## config.mk

```make
export PLATFORM = ihp-sg13g2
export DESIGN_NAME = calib_pulse_seq
export DESIGN_NICKNAME = d
export VERILOG_FILES = /design/src/rtl/calib_pulse_seq.sv
export SDC_FILE = /design/constraint.sdc
export NUM_CORES = 1
export LEC_CHECK = 0
export ABC_AREA = 1
export BUFFER_PORTS_ARGS = -buffer_cell sg13g2_buf_2
export CAP_MARGIN = 25
export CORE_MARGIN = 17
export CORE_UTILIZATION = 35
export DETAILED_ROUTE_END_ITERATION = 16
export PLACE_DENSITY = 0.61
export SYNTH_ARGS = -nofsm -noshare
export SYNTH_HDL_FRONTEND = slang
export SYNTH_SLANG_ARGS = --single-unit
```

## constraint.sdc

```tcl
create_clock -name CLKCMS -period 5 [get_ports CLKCMS]
set_clock_uncertainty 0.15 [all_clocks]
set_input_delay 1 -clock CLKCMS [delete_from_list [all_inputs] [get_ports CLKCMS]]
set_output_delay 1 -clock CLKCMS [all_outputs]
set_load 0.005 [all_outputs]
```

## src/rtl/calib_pulse_seq.sv

```systemverilog
// calib_pulse_seq: burst calibration pulse sequencer.
// Each START issues a burst of shots. Every shot drives NCH delayed channel strobes,
// one calibration LCT and one calibration L1A, each timed from a shared shot timer.
// Optional feature macro: CALIB_PULSE_SEQ_RNDM_EN. When it is defined, RNDMGTRG is
// ORed into CAL_GTRG in every state.
// Every output is registered. Each one is computed from the next state and next timer
// value, so a strobe appears in the same cycle as the timer value it belongs to.
module calib_pulse_seq #(
  parameter int NCH  = 2,
  parameter int DLYW = 5,
  parameter int LCTW = 6,
  parameter int L1AW = 9,
  parameter int BCW  = 8,
  parameter int PERW = 12
) (
  input  logic                CLKCMS,
  input  logic                RST_N,
  input  logic                START,
  input  logic                ABORT,
  input  logic [NCH-1:0]      CH_EN,
  input  logic [NCH*DLYW-1:0] CH_DLY,
  input  logic [LCTW-1:0]     LCT_DLY,
  input  logic [L1AW-1:0]     L1A_DLY,
  input  logic [BCW-1:0]      BURST_N,
  input  logic [PERW-1:0]     BURST_PER,
  input  logic                RNDMGTRG,
  output logic                BUSY,
  output logic                SYNCIP,
  output logic [NCH-1:0]      CH_PLS,
  output logic                CALLCT,
  output logic                CAL_GTRG,
  output logic [BCW-1:0]      SHOT_CNT,
  output logic                DONE
);

  typedef enum logic [1:0] {S_IDLE, S_RUN, S_FIN} state_e;

  state_e state_q, state_d;
  logic [PERW-1:0] t_q, t_d;

  // Shadow copies of the burst configuration, captured when a burst is accepted
  logic [NCH-1:0]      en_q, en_d;
  logic [NCH*DLYW-1:0] dly_q, dly_d;
  logic [LCTW-1:0]     lct_q, lct_d;
  logic [L1AW-1:0]     l1a_q, l1a_d;
  logic [BCW-1:0]      bn_q, bn_d;
  logic [PERW-1:0]     per_q, per_d;

  logic           busy_q, busy_d, syncip_q, syncip_d, callct_q, callct_d;
  logic           gtrg_q, gtrg_d, done_q, done_d, seq_l1a, run_d;
  logic [NCH-1:0] ch_pls_q, ch_pls_d;
  logic [BCW-1:0] shot_cnt_q, shot_cnt_d;
  logic           accept;

  // ABORT has priority over START in IDLE
  assign accept = (state_q == S_IDLE) && START && !ABORT;

`ifndef CALIB_PULSE_SEQ_RNDM_EN
  logic unused_rndm;
  assign unused_rndm = RNDMGTRG;
`endif

  // Load the shadow registers only when a burst is accepted
  always_comb begin
    en_d  = accept ? CH_EN     : en_q;
    dly_d = accept ? CH_DLY    : dly_q;
    lct_d = accept ? LCT_DLY   : lct_q;
    l1a_d = accept ? L1A_DLY   : l1a_q;
    bn_d  = accept ? BURST_N   : bn_q;
    per_d = accept ? BURST_PER : per_q;
  end

  // State register
  always_ff @(posedge CLKCMS or negedge RST_N) begin
    if (!RST_N) state_q <= S_IDLE;
    else        state_q <= state_d;
  end

  // Next state and shot timer. The timer wraps at P, and the last shot moves to FIN.
  always_comb begin
    state_d = state_q;
    t_d     = t_q;
    case (state_q)
      S_IDLE: if (accept) begin
        state_d = S_RUN;
        t_d     = '0;
      end
      S_RUN: begin
        if (ABORT) begin
          state_d = S_IDLE;
          t_d     = '0;
        end else if (t_q == per_q) begin
          t_d = '0;
          if (shot_cnt_q == bn_q && bn_q != '0) state_d = S_FIN;
        end else begin
          t_d = t_q + PERW'(1);
        end
      end
      S_FIN: begin
        state_d = S_IDLE;
        t_d     = '0;
      end
      default: begin
        state_d = S_IDLE;
        t_d     = '0;
      end
    endcase
  end

  // Output decode from the next state and timer value. A delay larger than P never matches.
  always_comb begin
    run_d    = (state_d == S_RUN);
    busy_d   = run_d;
    syncip_d = run_d && (t_d == '0);
    ch_pls_d = '0;
    for (int i = 0; i < NCH; i++)
      ch_pls_d[i] = run_d && en_d[i] && (32'(dly_d[i*DLYW +: DLYW]) == 32'(t_d));
    callct_d = run_d && (32'(lct_d) == 32'(t_d));
    seq_l1a  = run_d && (32'(l1a_d) == 32'(t_d));
`ifdef CALIB_PULSE_SEQ_RNDM_EN
    gtrg_d   = seq_l1a | RNDMGTRG;
`else
    gtrg_d   = seq_l1a;
`endif
    done_d     = (state_d == S_FIN);
    shot_cnt_d = (accept ? '0 : shot_cnt_q) + BCW'(syncip_d);
  end

  // Datapath and output registers
  always_ff @(posedge CLKCMS or negedge RST_N) begin
    if (!RST_N) begin
      t_q        <= '0;
      en_q       <= '0;
      dly_q      <= '0;
      lct_q      <= '0;
      l1a_q      <= '0;
      bn_q       <= '0;
      per_q      <= '0;
      busy_q     <= 1'b0;
      syncip_q   <= 1'b0;
      ch_pls_q   <= '0;
      callct_q   <= 1'b0;
      gtrg_q     <= 1'b0;
      done_q     <= 1'b0;
      shot_cnt_q <= '0;
    end else begin
      t_q        <= t_d;
      en_q       <= en_d;
      dly_q      <= dly_d;
      lct_q      <= lct_d;
      l1a_q      <= l1a_d;
      bn_q       <= bn_d;
      per_q      <= per_d;
      busy_q     <= busy_d;
      syncip_q   <= syncip_d;
      ch_pls_q   <= ch_pls_d;
      callct_q   <= callct_d;
      gtrg_q     <= gtrg_d;
      done_q     <= done_d;
      shot_cnt_q <= shot_cnt_d;
    end
  end

  assign BUSY     = busy_q;
  assign SYNCIP   = syncip_q;
  assign CH_PLS   = ch_pls_q;
  assign CALLCT   = callct_q;
  assign CAL_GTRG = gtrg_q;
  assign DONE     = done_q;
  assign SHOT_CNT = shot_cnt_q;

endmodule

```

==> impl_metrics.py, run 1 <==
metrics = {
    "floorplan": {
        "start_util": 0.356,
        "fp.coreArea_sq_mm": 0.0187,
        "ioPinCount": 67,
        "num_rows": 36,
        "die_w_um": 172,
        "n_tap_cell": 0,
        "die_h_um": 172,
        "die-area_sq_mm": 0.0296,
    },
    "pwr": {
        "leakagePower_nw": 722,
        "power_mw": 1.56,
        "p_per_area_mw_per_mm2": 201,
        "peakVddDrop_uv": 1510,
    },
    "critical_path": {
        "crit_top_cell": "nand2_1",
        "r2r_start": "t_q[0]",
        "endpoint_kind": "flip-flop",
        "cp_num_buf_inv": 3,
        "cp_top_family": "simple AND/OR/NAND/NOR gates",
        "path_cells": "buf_2 > inv_1 > nand2_1 > nand2_1 > inv_2 > nand2_1 > o21ai_1 > nor2_1 > nand2_1 > nor2_1 > nand2_1 > nor3_2 > nand4_1 > nor2_1 > nand3_1 > nand2_1 > nand2_1",
        "slowest_stage": "nand4_1",
        "crit_required_ps": 5070,
        "startpoint": "ABORT",
        "slowest_delay_ps": 270,
        "arrival_ps": 2780,
        "crit_path_max_fanout": 7,
        "setup.worst_path.class": "in -> reg",
        "start_kind": "primary input",
    },
    "placed_design": {
        "gp_congestion": 0.471,
        "place_ws_ps": 1940,
        "portBuffers": 65,
        "dpl_cell_area_sq_mm": 0.00732,
        "hpwl_mm": 9.77,
        "post-place-cells": 448,
    },
    "timing": {
        "slew_viol_final": 0,
        "finalCriticalPeriod_ps": 2710,
        "grt_setup_unrepaired": "false",
        "hold_viol": 0,
        "whs_ps": 163,
        "worst_slack_ps": 2290,
        "tightest_slew_ps": 516,
        "fin_setup_tns_ps": 0,
        "fmax_mhz": 369,
        "relSlewSlack": 0.794,
        "period_share": 0.542,
        "drv_fanout": 1,
        "setup_violations": 0,
    },
    "layout": {
        "final_cell_mix": "74 x dfrbpq_1, 65 x buf_2, 53 x inv_1",
        "layout.cells.non_filler": 471,
        "area_delta_synth_final_pct": 15.9,
        "drive_gt1_frac": 0.204,
        "antenna_cells": 0,
        "finish.utilization": 0.413,
        "fin_area_sq_mm": 0.00774,
        "layout_commonest_cell": "dfrbpq_1",
        "final_nets": 519,
    },
    "routing": {
        "ant_nets": 0,
        "wirelength_metal2_mm": 7.23,
        "drcViolationCount": 0,
        "routed_wl_mm": 12.5,
        "wl_metal3_mm": 4.97,
        "wl_per_cell_um": 26.4,
        "drt_iter0_markers": 199,
        "drtPass1Iterations": 4,
        "vias": 2724,
        "wl_metal4_um": 262,
        "vias_per_cell": 5.78,
    },
    "synth": {
        "yosysWarnings": 1,
        "synth_area_sq_mm": 0.00668,
        "synth.distinct_cells": 24,
        "yosysSeqAreaShare": 0.543,
        "avgSynthCellArea_sq_um": 17.9,
        "netlist_instances": 374,
        "ys_ff_latch": 74,
        "synth_nets": 426,
    },
    "clock_tree": {
        "insertion_delay_ps": 340,
        "ctsHtreeMaxLevel": 4,
        "cts.sinks": 74,
        "numCtsBuffers": 17,
        "path_clk_slew_ps": 30,
        "tritoncts": "built",
        "clockBufferDepth": 2,
        "cts_hold_buffers": 0,
        "post_cts.repair.setup_buffers": 0,
        "clock-root-buffer": "buf_4",
        "cts_resized": 0,
    },
    "global_routing": {
        "grt_antenna_before_repair": 0,
        "gr-usage-all-layers": 0.0599,
        "grt_max_degree": 17,
        "overflow": 0,
        "grt_pass1_wl_mm": 19.5,
        "grt_pass1_vias": 2903,
    },
    "outcome": {
        "status": "finished with violations",
        "violations": "fanout limit",
    },
    "worst_hold_path": {
        "hp-start": "bn_q[5]",
        "hold_path.class": "reg -> reg",
    },
    "job": {
        "maxCapViolCount": 0,
    },
}
==> cells by family (layout without fill, tap and decap cells) <==
group,Yosys count,after routing,share of synthesized area
XOR/XNOR,34,34,0.0739
flip-flops,74,74,0.543
AND/OR/NAND/NOR,132,132,0.172
buffers and inverters,58,155,0.0527
multiplexers,37,37,0.100
AO/OA/AOI/OAI,39,39,0.0583
==> state kept, by name (all words and copies together), names as in the netlist, 2 cells and up <==
register  cells
per_q        12
bn_q          8
CH_PLS        2
dly_q        10
en_q          2
l1a_q         9
SHOT_CNT      8
t_q          12
lct_q         6
==> routing by layer <==
metal,part of all wire,global-route usage,vias up
Metal1,-,-,1485
Metal2,0.58,0.160,1199
Metal3,0.40,0.0876,40
Metal4,0.021,0.000462,0
Metal5,0,0,-
==> worst register-to-register path: stages (launching register included) <==
cell      delay, ps
dfrbpq_1        260
nand3_1         260
nor2_2          110
nand3_1         200
nor3_2          130
nand3_1         120
nand2_1          70
a21oi_2          70
nor2_2           80
nand3_1         290
nor3_2          180
nand4_1         270
nor2_1          150
nand3_1         100
nand2_1          50
nand2_1          40
==> cell usage after synthesis <==
master	n	share of area
a21oi_1	9	0.012
nand3_1	18	0.024
xnor2_1	21	0.046
dfrbpq_1	74	0.54
inv_2	1	0.0011
nor2_2	5	0.0081
a21oi_2	2	0.0043
a22oi_1	14	0.023
nor2b_1	5	0.0068
xor2_1	13	0.028
buf_8	1	0.0035
nor3_2	5	0.012
mux2_1	37	0.10
nor2_1	32	0.035
nor4_1	5	0.0081
nor2b_2	1	0.0019
nor3_1	4	0.0054
nand4_1	6	0.0098
nand3b_1	1	0.0019
nand2b_1	15	0.020
buf_1	9	0.0098
nand2_1	35	0.038
o21ai_1	14	0.019
inv_1	47	0.038
==> cell type report <==
type | count | area, sq um
fill | 1190 | 11000
clock inverter | 6 | 32.7
multi-input combinational | 242 | 2700
timing repair buffer | 84 | 728
sequential | 74 | 3630
inverter | 48 | 263
clock buffer | 17 | 392
==> where the power goes <==
group	total [mW]	internal [mW]	switching (mW)
registers	0.951	0.917	0.0340
clock network	0.401	0.245	0.156
logic	0.204	0.105	0.0988
total	1.56	1.27	0.289
==> final timing paths <==
| kind | endpoint | slack, ps | cells after the start |
|---|---|---|---|
| min in group asynchronous | dly_q[7] | 760 | 1 |
| min | bn_q[5] | 160 | 2 |
| min reg2reg | bn_q[5] | 160 | 2 |
| max | SHOT_CNT[7] | 2290 | 17 |
| max reg2reg | SHOT_CNT[7] | 2370 | 15 |
| max in group asynchronous | per_q[8] | 3150 | 4 |
(Power assumes the default switching activity.)
==> run 2, diff against run 1 <==
==> constraint.sdc (replaced) <==
create_clock -name CLKCMS -period 2.8 [get_ports CLKCMS]
set_clock_uncertainty 0.15 [all_clocks]
set_input_delay 0.56 -clock CLKCMS [delete_from_list [all_inputs] [get_ports CLKCMS]]
set_output_delay 0.56 -clock CLKCMS [all_outputs]
set_load 0.005 [all_outputs]
==> run 2 against run 1 <==
Against the previous run: the run still ends with fanout limit unresolved; global-route usage decreased by 0.081 points; non-clock buffer count increased by 8; die area unchanged; wire length decreased by 0.20%; worst setup slack got worse by 2000 ps; cell count increased by 1.7%; combinational power increased by 80%; sequential share of layout area decreased by 0.42 points; sequential cell count unchanged; via count increased by 1.5%; utilization increased by 0.38 points; critical path depth decreased by 3; critical path type is now reg -> reg.
==> impl_metrics.py, run 2 (synthesis gave the netlist of run 1 again) <==
metrics = {
    "clock_tree": {
        "clockBufferDepth": 2,
        "cts_resized": 0,
        "path_clk_slew_ps": 30,
        "cts_hold_buffers": 0,
        "numCtsBuffers": 17,
        "post_cts.repair.setup_buffers": 0,
        "cts.sinks": 74,
        "ctsHtreeMaxLevel": 4,
        "tritoncts": "built",
        "clock-root-buffer": "buf_4",
        "insertion_delay_ps": 340,
    },
    "routing": {
        "wl_metal4_um": 132,
        "vias_per_cell": 5.77,
        "wl_metal3_mm": 5.05,
        "routed_wl_mm": 12.4,
        "vias": 2764,
        "wl_per_cell_um": 26.0,
        "drt_iter0_markers": 200,
        "wirelength_metal2_mm": 7.25,
        "drtPass1Iterations": 4,
        "ant_nets": 0,
        "drcViolationCount": 0,
    },
    "critical_path": {
        "crit_required_ps": 2870,
        "arrival_ps": 2580,
        "start_kind": "flip-flop",
        "setup.worst_path.class": "reg -> reg",
        "endpoint_kind": "flip-flop",
        "rr_worst_depth": 14,
        "crit_path_max_fanout": 6,
    },
    "timing": {
        "setup_violations": 0,
        "hold_viol": 0,
        "relSlewSlack": 0.804,
        "fin_setup_tns_ps": 0,
        "finalCriticalPeriod_ps": 2520,
        "fmax_mhz": 397,
        "tightest_slew_ps": 492,
        "whs_ps": 157,
        "period_share": 0.899,
        "slew_viol_final": 0,
        "grt_setup_unrepaired": "false",
        "drv_fanout": 1,
    },
    "pwr": {
        "power_mw": 2.78,
        "peakVddDrop_uv": 7110,
        "p_per_area_mw_per_mm2": 356,
        "leakagePower_nw": 723,
    },
    "floorplan": {
        "ioPinCount": 67,
        "fp.coreArea_sq_mm": 0.0187,
        "die-area_sq_mm": 0.0296,
        "num_rows": 36,
        "n_tap_cell": 0,
        "die_h_um": 172,
        "start_util": 0.356,
        "die_w_um": 172,
    },
    "global_routing": {
        "grt_antenna_before_repair": 0,
        "grt_pass1_vias": 2937,
        "grt_pass1_wl_mm": 19.3,
        "overflow": 0,
        "grt_max_degree": 17,
        "gr-usage-all-layers": 0.0591,
    },
    "job": {
        "maxCapViolCount": 0,
    },
    "layout": {
        "multi_input_area_sq_mm": 0.00270,
        "final_nets": 527,
        "drive_gt1_frac": 0.209,
        "final_cell_mix": "74 x dfrbpq_1, 68 x buf_2, 53 x inv_1",
        "area_delta_synth_final_pct": 17.0,
        "fill_cells": 1151,
        "seq_area_sq_mm": 0.00363,
        "antenna_cells": 0,
        "layout_commonest_cell": "dfrbpq_1",
        "reg.largest.list": "per_q (12), t_q (12), dly_q (10)",
    },
    "placed_design": {
        "portBuffers": 65,
        "gp_congestion": 0.472,
        "hpwl_mm": 9.74,
    },
    "worst_hold_path": {
        "hold_path.class": "reg -> reg",
        "hold_depth": 2,
    },
    "outcome": {
        "status": "finished with violations",
        "violations": "fanout limit",
    },
}
-- run 2: cell count changes in the layout (fill, tap and decap cells not counted), sizes merged --
cell,change
buf,+8
-- run 2: final cells by class --
class | count | area share
repair buffers | 92 | 0.102
multi-input cells | 242 | 0.346
clock inverters | 6 | 0.00418
flip-flops and latches | 74 | 0.464
clock buffers | 17 | 0.0502
inverters | 48 | 0.0337
-- run 2: power by group --
group          total, mW  internal, mW  switching (mW)
clock network      0.717         0.437           0.280
logic              0.367         0.190           0.177
registers           1.70          1.64          0.0613
-- run 2: worst max-delay path, cell delays in order (launching register included) --
cell and delay (ps):
dfrbpq_1 260, nand3_1 210, nor2_2 110, nand3_1 210, nor3_2 140, nor2_1 70
a22oi_1 160, nand2_1 200, nor2_1 90, nand2_1 90, nor3_2 160, nand4_1 230
nor3_2 160, nand3_1 110, nand2_1 50
-- run 2: per-layer routing --
layer / GRT usage / vias up / part of all wire
Metal5: 0 / - / 0
Metal4: 0 / 0 / 0.011
Metal3: 0.0869 / 31 / 0.41
Metal2: 0.157 / 1233 / 0.58
Metal1: - / 1500 / -
-- run 2: final timing paths --
kind	start	end	slack, ps
setup / recovery	t_q[0]	SHOT_CNT[7]	280
hold / removal	bn_q[5]	bn_q[5]	160
setup reg to reg	t_q[0]	SHOT_CNT[7]	280
hold reg to reg	bn_q[5]	bn_q[5]	160
max in group asynchronous	RST_N	l1a_q[8]	1570
min in group asynchronous	RST_N	dly_q[0]	330
-- run 2: per-stage QoR --
step                      worst slack (ps)  utilization  cell area (sq um)  cells
after floorplan                        681            -               6680    374
after global placement                 373        0.393               7370    453
after detailed placement               294        0.393               7370    453
after CTS                              250        0.416               7790    476
after global routing                  22.5        0.417               7810    479
final                                  284        0.417               7810    479
